## config.mk

```make
export PLATFORM = ihp-sg13g2
export DESIGN_NAME = sim_commit_tx
export DESIGN_NICKNAME = d
export VERILOG_FILES = /design/src/rtl/sim_commit_tx.sv
export SDC_FILE = /design/constraint.sdc
export NUM_CORES = 1
export LEC_CHECK = 0
export ABC_CLOCK_PERIOD_IN_PS = 3100
export BUFFER_PORTS_ARGS = -buffer_cell sg13g2_buf_2
export CORE_ASPECT_RATIO = 0.7
export CORE_MARGIN = 20
export CORE_UTILIZATION = 45
export DETAILED_ROUTE_END_ITERATION = 8
export PLACE_DENSITY = 0.76
export SLEW_MARGIN = 20
export SYNTH_ARGS = -nofsm -noshare
export SYNTH_HDL_FRONTEND = slang
export SYNTH_SLANG_ARGS = --single-unit
```

## constraint.sdc

```tcl
create_clock -name clk -period 3.1 [get_ports clk]
set_clock_uncertainty 0.05 [all_clocks]
set_input_delay 0.155 -clock clk [delete_from_list [all_inputs] [get_ports clk]]
set_output_delay 0.155 -clock clk [all_outputs]
set_load 0.01 [all_outputs]
```

## src/rtl/sim_commit_tx.sv

```systemverilog
// Commit-side half of the co-simulation PC/instruction checker: buffers retired
// instructions, asks the reference simulator to step each PC and compares results.
module sim_commit_tx #(
   parameter int XLEN  = 64,
   parameter int ILEN  = 32,
   parameter int DEPTH = 8
) (
   input  logic            clk,
   input  logic            rst_n,
   input  logic            commit_valid,
   input  logic [XLEN-1:0] commit_pc,
   input  logic [ILEN-1:0] commit_insn,
   output logic            commit_ready,
   output logic            req_valid,
   output logic [XLEN-1:0] req_pc,
   input  logic            req_ready,
   input  logic            rsp_valid,
   input  logic [XLEN-1:0] rsp_pc,
   input  logic [ILEN-1:0] rsp_insn,
   output logic            mismatch,
   output logic [XLEN-1:0] mm_pc,
   output logic [ILEN-1:0] mm_insn_dut,
   output logic [ILEN-1:0] mm_insn_ref,
   output logic            proto_err,
   output logic [31:0]     checked_cnt
);

   localparam int AW = $clog2(DEPTH);

   typedef enum logic [1:0] {IDLE, REQ, WAIT_RSP, HALT} state_t;

   state_t          state_q, state_d;
   logic [AW:0]     wr_ptr_q, wr_ptr_d;
   logic [AW:0]     rd_ptr_q, rd_ptr_d;
   logic            commit_ready_q, commit_ready_d;
   logic            mismatch_q, mismatch_d;
   logic [XLEN-1:0] mm_pc_q, mm_pc_d;
   logic [ILEN-1:0] mm_insn_dut_q, mm_insn_dut_d;
   logic [ILEN-1:0] mm_insn_ref_q, mm_insn_ref_d;
   logic            proto_err_q, proto_err_d;
   logic [31:0]     checked_cnt_q, checked_cnt_d;

   logic [XLEN-1:0] pc_mem_q   [DEPTH];
   logic [ILEN-1:0] insn_mem_q [DEPTH];

   logic            push, pop, empty, full_d, rec_match;
   logic [XLEN-1:0] head_pc;
   logic [ILEN-1:0] head_insn;

   assign empty     = (wr_ptr_q == rd_ptr_q);
   assign head_pc   = pc_mem_q[rd_ptr_q[AW-1:0]];
   assign head_insn = insn_mem_q[rd_ptr_q[AW-1:0]];
   assign rec_match = (rsp_pc == head_pc) && (rsp_insn == head_insn);
   assign push      = commit_valid && commit_ready_q;

   // Storage carries no reset; validity is tracked entirely by the pointers.
   always_ff @(posedge clk) begin
      if (push) begin
         pc_mem_q[wr_ptr_q[AW-1:0]]   <= commit_pc;
         insn_mem_q[wr_ptr_q[AW-1:0]] <= commit_insn;
      end
   end

   always_comb begin
      state_d       = state_q;
      pop           = 1'b0;
      mismatch_d    = mismatch_q;
      mm_pc_d       = mm_pc_q;
      mm_insn_dut_d = mm_insn_dut_q;
      mm_insn_ref_d = mm_insn_ref_q;
      proto_err_d   = proto_err_q;
      checked_cnt_d = checked_cnt_q;

      case (state_q)
         IDLE: begin
            if (rsp_valid) proto_err_d = 1'b1;
            if (!empty)    state_d     = REQ;
         end
         REQ: begin
            if (rsp_valid) proto_err_d = 1'b1;
            if (req_ready) state_d     = WAIT_RSP;
         end
         WAIT_RSP: begin
            if (rsp_valid) begin
               if (rec_match) begin
                  pop     = 1'b1;
                  state_d = IDLE;
                  if (checked_cnt_q != 32'hFFFF_FFFF) checked_cnt_d = checked_cnt_q + 32'd1;
               end else begin
                  mismatch_d    = 1'b1;
                  mm_pc_d       = head_pc;
                  mm_insn_dut_d = head_insn;
                  mm_insn_ref_d = rsp_insn;
                  state_d       = HALT;
               end
            end
         end
         default: state_d = HALT;
      endcase

      wr_ptr_d = push ? wr_ptr_q + 1'b1 : wr_ptr_q;
      rd_ptr_d = pop  ? rd_ptr_q + 1'b1 : rd_ptr_q;
      // Ready is registered from the next occupancy, so a pop frees a slot one cycle later.
      full_d   = (wr_ptr_d[AW] != rd_ptr_d[AW]) && (wr_ptr_d[AW-1:0] == rd_ptr_d[AW-1:0]);
      commit_ready_d = !full_d && (state_d != HALT);
   end

   always_ff @(posedge clk or negedge rst_n) begin
      if (!rst_n) begin
         state_q        <= IDLE;
         wr_ptr_q       <= '0;
         rd_ptr_q       <= '0;
         commit_ready_q <= 1'b0;
         mismatch_q     <= 1'b0;
         mm_pc_q        <= '0;
         mm_insn_dut_q  <= '0;
         mm_insn_ref_q  <= '0;
         proto_err_q    <= 1'b0;
         checked_cnt_q  <= '0;
      end else begin
         state_q        <= state_d;
         wr_ptr_q       <= wr_ptr_d;
         rd_ptr_q       <= rd_ptr_d;
         commit_ready_q <= commit_ready_d;
         mismatch_q     <= mismatch_d;
         mm_pc_q        <= mm_pc_d;
         mm_insn_dut_q  <= mm_insn_dut_d;
         mm_insn_ref_q  <= mm_insn_ref_d;
         proto_err_q    <= proto_err_d;
         checked_cnt_q  <= checked_cnt_d;
      end
   end

   assign commit_ready = commit_ready_q;
   assign req_valid    = (state_q == REQ);
   assign req_pc       = (state_q == REQ) ? head_pc : '0;
   assign mismatch     = mismatch_q;
   assign mm_pc        = mm_pc_q;
   assign mm_insn_dut  = mm_insn_dut_q;
   assign mm_insn_ref  = mm_insn_ref_q;
   assign proto_err    = proto_err_q;
   assign checked_cnt  = checked_cnt_q;

endmodule

```

Word level (Yosys, flattened, before mapping) --
Memories as Yosys holds them, arrays and structs flattened. Cells that the tools add are included.
Cells by class: reductions and logical operators 10, bitwise gates (word level) 1, add/sub/neg operators 3, muxes and demuxes 13, equality and inequality tests 9
Operator list (number):
- 64-bit equality test | 1
- 64-bit 2-to-1 mux | 1
- 32-bit by 1-bit adder with 32-bit output (second input constant) | 1
- 32-bit equality test | 1
- 32-bit inequality test (second input constant) | 1
- 4-bit by 1-bit adder with 4-bit output (second input constant) | 2
- 2-bit 2-to-1 mux | 4
- 4-bit 2-to-1 mux | 2
- 2-bit one-hot mux with 3 select lines | 1
- 1-bit 2-to-1 mux | 5
- 4-bit equality test | 1
- 1-bit logical AND | 4
- 4-bit AND reduction | 1
- 3-bit equality test | 1
- 3-bit AND reduction | 1
- 2-bit by 1-bit equality test with 1-bit output (second input constant) | 1
- 2-bit equality test (second input constant) | 1
- 2-bit logical NOT | 1
- 2-bit inequality test (second input constant) | 1
- 2-bit AND reduction | 1
- 2-bit OR reduction | 1
- 1-bit logical NOT | 1
- 1-bit inequality test | 1
- 1-bit NOT | 1
Storage, ports and cells: bits in writable memories 768, logic and storage cells 48, input port bits 197, register bits 173, memories 2, output and inout port bits 228
Memories:
- pc_mem_q | words 8, width 64, rd ports 1, clocked after memory_dff 0, wr ports 1, RTL line 43 | logic [XLEN-1:0] pc_mem_q [DEPTH];
- insn_mem_q | words 8, width 32, rd ports 1, clocked after memory_dff 0, wr ports 1, RTL line 44 | logic [ILEN-1:0] insn_mem_q [DEPTH];

Longest topological paths before layout --
An unclocked memory read counts as a cell.
depth after elaboration 11, mapped depth 16, depth with buffers taken out 10

Least setup slack after synthesis --
Ideal clock, no wire load.
kind flip-flop to flip-flop, start point reg rd_ptr_q[0], end point reg checked_cnt_q[29], in the netlist checked_cnt[29], arrival time 2.049 ns, setup time 0.129 ns, stages on the path, launching flop included 16, data required time 2.921 ns, clock period less this slack 2.228 ns, buffers on the path 6, slack 0.872 ns, cells stage by stage dfrbpq_1 buf_16 buf_16 buf_16 mux4_1 mux2_1 a221oi_1 nand4_1 nor4_2 and4_1 buf_2 nand4_1 buf_8 buf_16 nor4_2 xnor2_1
On the way: cells in the longest elaborated chain, start to end 4, elaborated cells on any way between the ends 6, those cells by class 2 x eq/ne; 2 x reduce/logical; 2 x memory
Ends and longest elaborated chain:
- start, declared | RTL line 34 | logic [AW:0] rd_ptr_q, rd_ptr_d;
- start signal, assigned | RTL line 123 | rd_ptr_q <= rd_ptr_d;
- memory read 8 x 64 bit / memory read 8 x 32 bit (equally long branches)
- 64-bit equality test / 32-bit equality test (equally long branches) | RTL line 53 | assign rec_match = (rsp_pc == head_pc) && (rsp_insn == head_insn);
- 1-bit logical AND * | RTL line 53
- 4-bit AND reduction (no line) *
- end signal, assigned | RTL line 130 | checked_cnt_q <= checked_cnt_d;
- end, declared | RTL line 41 | logic [31:0] checked_cnt_q, checked_cnt_d;
Mark *: on every way between the ends. The rest lies on a longest branch, timed or not. A chain may end at the register's enable or synchronous reset.

Worst setup path after layout --
start point reg rd_ptr_q[0], end point reg checked_cnt_q[18], in the netlist checked_cnt[18]
Same word-level chain as after synthesis.

==> results.json <==
{
  "drive_gt1_share_pct": 18.1,
  "remaining_drc_errors": 0,
  "final_nets": 4906,
  "cp_top_family": "simple AND/OR/NAND/NOR gates",
  "worstPathRequired_ps": 3330,
  "core_area_sq_mm": 0.178,
  "path_depth": 15,
  "die_y_um": 395,
  "final_area_sq_mm": 0.102,
  "worst_pin_slew_ps": 894,
  "syn2layout_area_growth_pct": 26.0,
  "setup_violations": 0,
  "cts.clk_slew.worst_paths_ps": 30,
  "violations": "max-fanout violations",
  "fin_cells": 4718,
  "hp-class": "primary input to async pin",
  "slew_headroom_pct": 64.3,
  "num_tap_cells": 0,
  "power.density_mw_per_mm2": 450,
  "synth_common_cells": "1,075 x mux2_1, 941 x dfrbpq_1, 199 x buf_1",
  "gp_congestion": 0.505,
  "yosysMostFrequentCell": "mux2_1",
  "peakVddDrop_v": 0.00703,
  "cts_made_buffers": 167,
  "vias": 28533,
  "worst_r2r_path_depth": 15,
  "p_leak_nw": 5630,
  "place_inst": 4309,
  "grt_pass1_vias": 30500,
  "clock.fmax_mhz": 326,
  "placed_area_sq_mm": 0.0901,
  "cap_violations": 0,
  "post_drt_wl_per_cell_um": 39.4,
  "critPathMaxFanout": 8,
  "synth_top_area_share_pct": 57.0,
  "synth_area_leaders": "dfrbpq_1 57%, mux2_1 24%, mux4_1 6.7%",
  "yosysWarningCount": 1,
  "grt_setup_unrepaired": "true",
  "synth-seq-cells": 941,
  "drv_fanout": 1,
  "initial_core_util_pct": 45.4,
  "fin_crit_ps": 3070,
  "yosysSeqAreaShare_pct": 57.0,
  "dieWidth_um": 547,
  "yosys.area.top_type": "dfrbpq_1",
  "detail_route.wirelength_um": 186000,
  "hpwl_um": 143000,
  "crit_slowest_cell": "nand4_1",
  "grt_max_degree": 17,
  "synth_cell_types": 38,
  "drt_pass1_iterations": 5,
  "rows": 93,
  "cts_buffer_depth": 4,
  "critPathLaunchType": "register",
  "clk_latency_ps": 410,
  "grt_overflow_total": 0,
  "portBuffers": 424,
  "numClockSinks": 941,
  "cp.arrival_ps": 3300,
  "antenna_found_initial": 3,
  "cts_root_buf": "buf_16",
  "hold_viol_final": 0,
  "period_share_pct": 99.1,
  "tritoncts": "done",
  "status": "finished, violations left",
  "drtAntennaViolNets": 0,
  "syn_area_per_cell_sq_um": 26.6,
  "slew_violations": 0,
  "path_cells": "buf_8 -> buf_1 -> mux4_1 -> mux2_1 -> nand2b_1 -> nand4_1 -> or4_1 -> nor4_2 -> and4_1 -> nand4_1 -> buf_4 -> buf_1 -> buf_4 -> nor4_2 -> xnor2_1",
  "syn_inst": 3036,
  "syn_area_sq_mm": 0.0808,
  "critical_path_class": "register to register",
  "h-tree-depth": 5,
  "diodes": 0,
  "first_iter_violations": 1470,
  "vias_per_cell": 6.05,
  "grt_pass1_wl_um": 260000,
  "dieArea_sq_mm": 0.216,
  "end_kind": "register",
  "crit_buf_inv": 5,
  "critPathMaxStageDelay_ps": 360,
  "grt_usage_pct": 10.8,
  "io_pins": 425,
  "ys.flop_type": "dfrbpq_1"
}
==> final timing paths <==
| kind | slack [ps] | start | to |
|---|---|---|---|
| max | 30 | rd_ptr_q[0] | checked_cnt[18] |
| min | 70 | rst_n | mm_insn_dut[20] |
| max reg2reg | 30 | rd_ptr_q[0] | checked_cnt[18] |
| min reg2reg | 240 | checked_cnt[12] | checked_cnt[12] |
| max in group asynchronous | 2130 | rst_n | checked_cnt[19] |
| min in group clk | 240 | checked_cnt[12] | checked_cnt[12] |
==> report_power, final <==
part,internal [mW],switching [mW],total (mW)
clock network,8.33,3.95,12.3
registers,23.7,1.89,25.6
logic,4.85,3.15,8.00
==> cells in the final DEF (no fill, tap or decap), types with 3 or more instances in the layout <==
master / count
nor2_2: 5
xnor2_1: 71
mux2_2: 22
nand2_1: 17
a221oi_1: 3
nand2b_1: 66
and3_1: 4
o21ai_1: 15
inv_1: 48
a22oi_1: 7
buf_8: 38
nor4_1: 6
xor2_1: 28
buf_4: 51
tiehi: 768
buf_16: 188
nor2_1: 87
mux2_1: 1056
dfrbpq_1: 939
or4_1: 4
a21o_1: 4
nand4_1: 33
or2_1: 5
nor4_2: 29
nor3_1: 18
nor3_2: 20
a21oi_1: 8
nand3_1: 18
mux4_1: 143
dlygate4sd3_1: 131
nor2b_1: 4
buf_1: 304
inv_4: 3
buf_2: 495
and2_1: 69
==> layer usage <==
layer | part of all wire [%] | wire length [um] | global-route usage [%]
Metal4 | 4.1 | 7700 | 0.958
Metal5 | 0.027 | 51 | 0
Metal2 | 50 | 92400 | 24.5
Metal3 | 46 | 85900 | 18.3
==> kinds of logic (layout without fill, tap and decap cells) <==
family,Yosys count,count (layout),synth area share (%)
buffers and inverters,343,1258,4.90
XOR/XNOR,99,99,1.78
multiplexers,1221,1221,30.9
AO/OA/AOI/OAI,37,37,0.469
AND/OR/NAND/NOR,394,394,4.88
flip-flops,941,941,57.0
other,1,768,0.00898
==> through the flow <==
stage	hold slack (ps)	utilization [%]	TNS (ps)	worst slack [ps]	total power, mW
floorplan	202	-	0	872	30.2
global placement	226	50.6	-3260	-158	32.9
detailed placement	229	50.6	-5160	-231	33.2
CTS	20.0	56.6	0	2.82	45.6
global route	28.4	57.2	-884	-119	47.3
finish	68.0	57.2	0	29.4	45.9
==> sequential cells by signal, indices dropped and copies added, names as in the netlist <==
name          flops
proto_err         1
commit_ready      1
pc_mem_q        512
mm_insn_ref      32
insn_mem_q      256
wr_ptr_q          4
rd_ptr_q          4
mm_insn_dut      32
state_q           2
mismatch          1
mm_pc            64
checked_cnt      32
==> repair_timing <==
| item | 4_1_cts | 5_1_grt |
|---|---|---|
| endpoints found under the setup margin | 31 | 31 |
| hold buffers | 131 | 0 |
| resized for setup | 36 | 97 |
| pin swaps | 18 | 35 |
| hold endpoints to repair | 804 | 0 |
| setup buffers | 27 | 74 |
==> final cells by class <==
type                       instances  area [sq um]
inverter                          51           294
fill                            8471         76100
sequential                       941         46100
clock buffer                     178          8050
tie                              768          5570
timing repair buffer            1029         10900
multi-input combinational       1751         30900
Note: power is estimated with default switching activity, not from simulation.
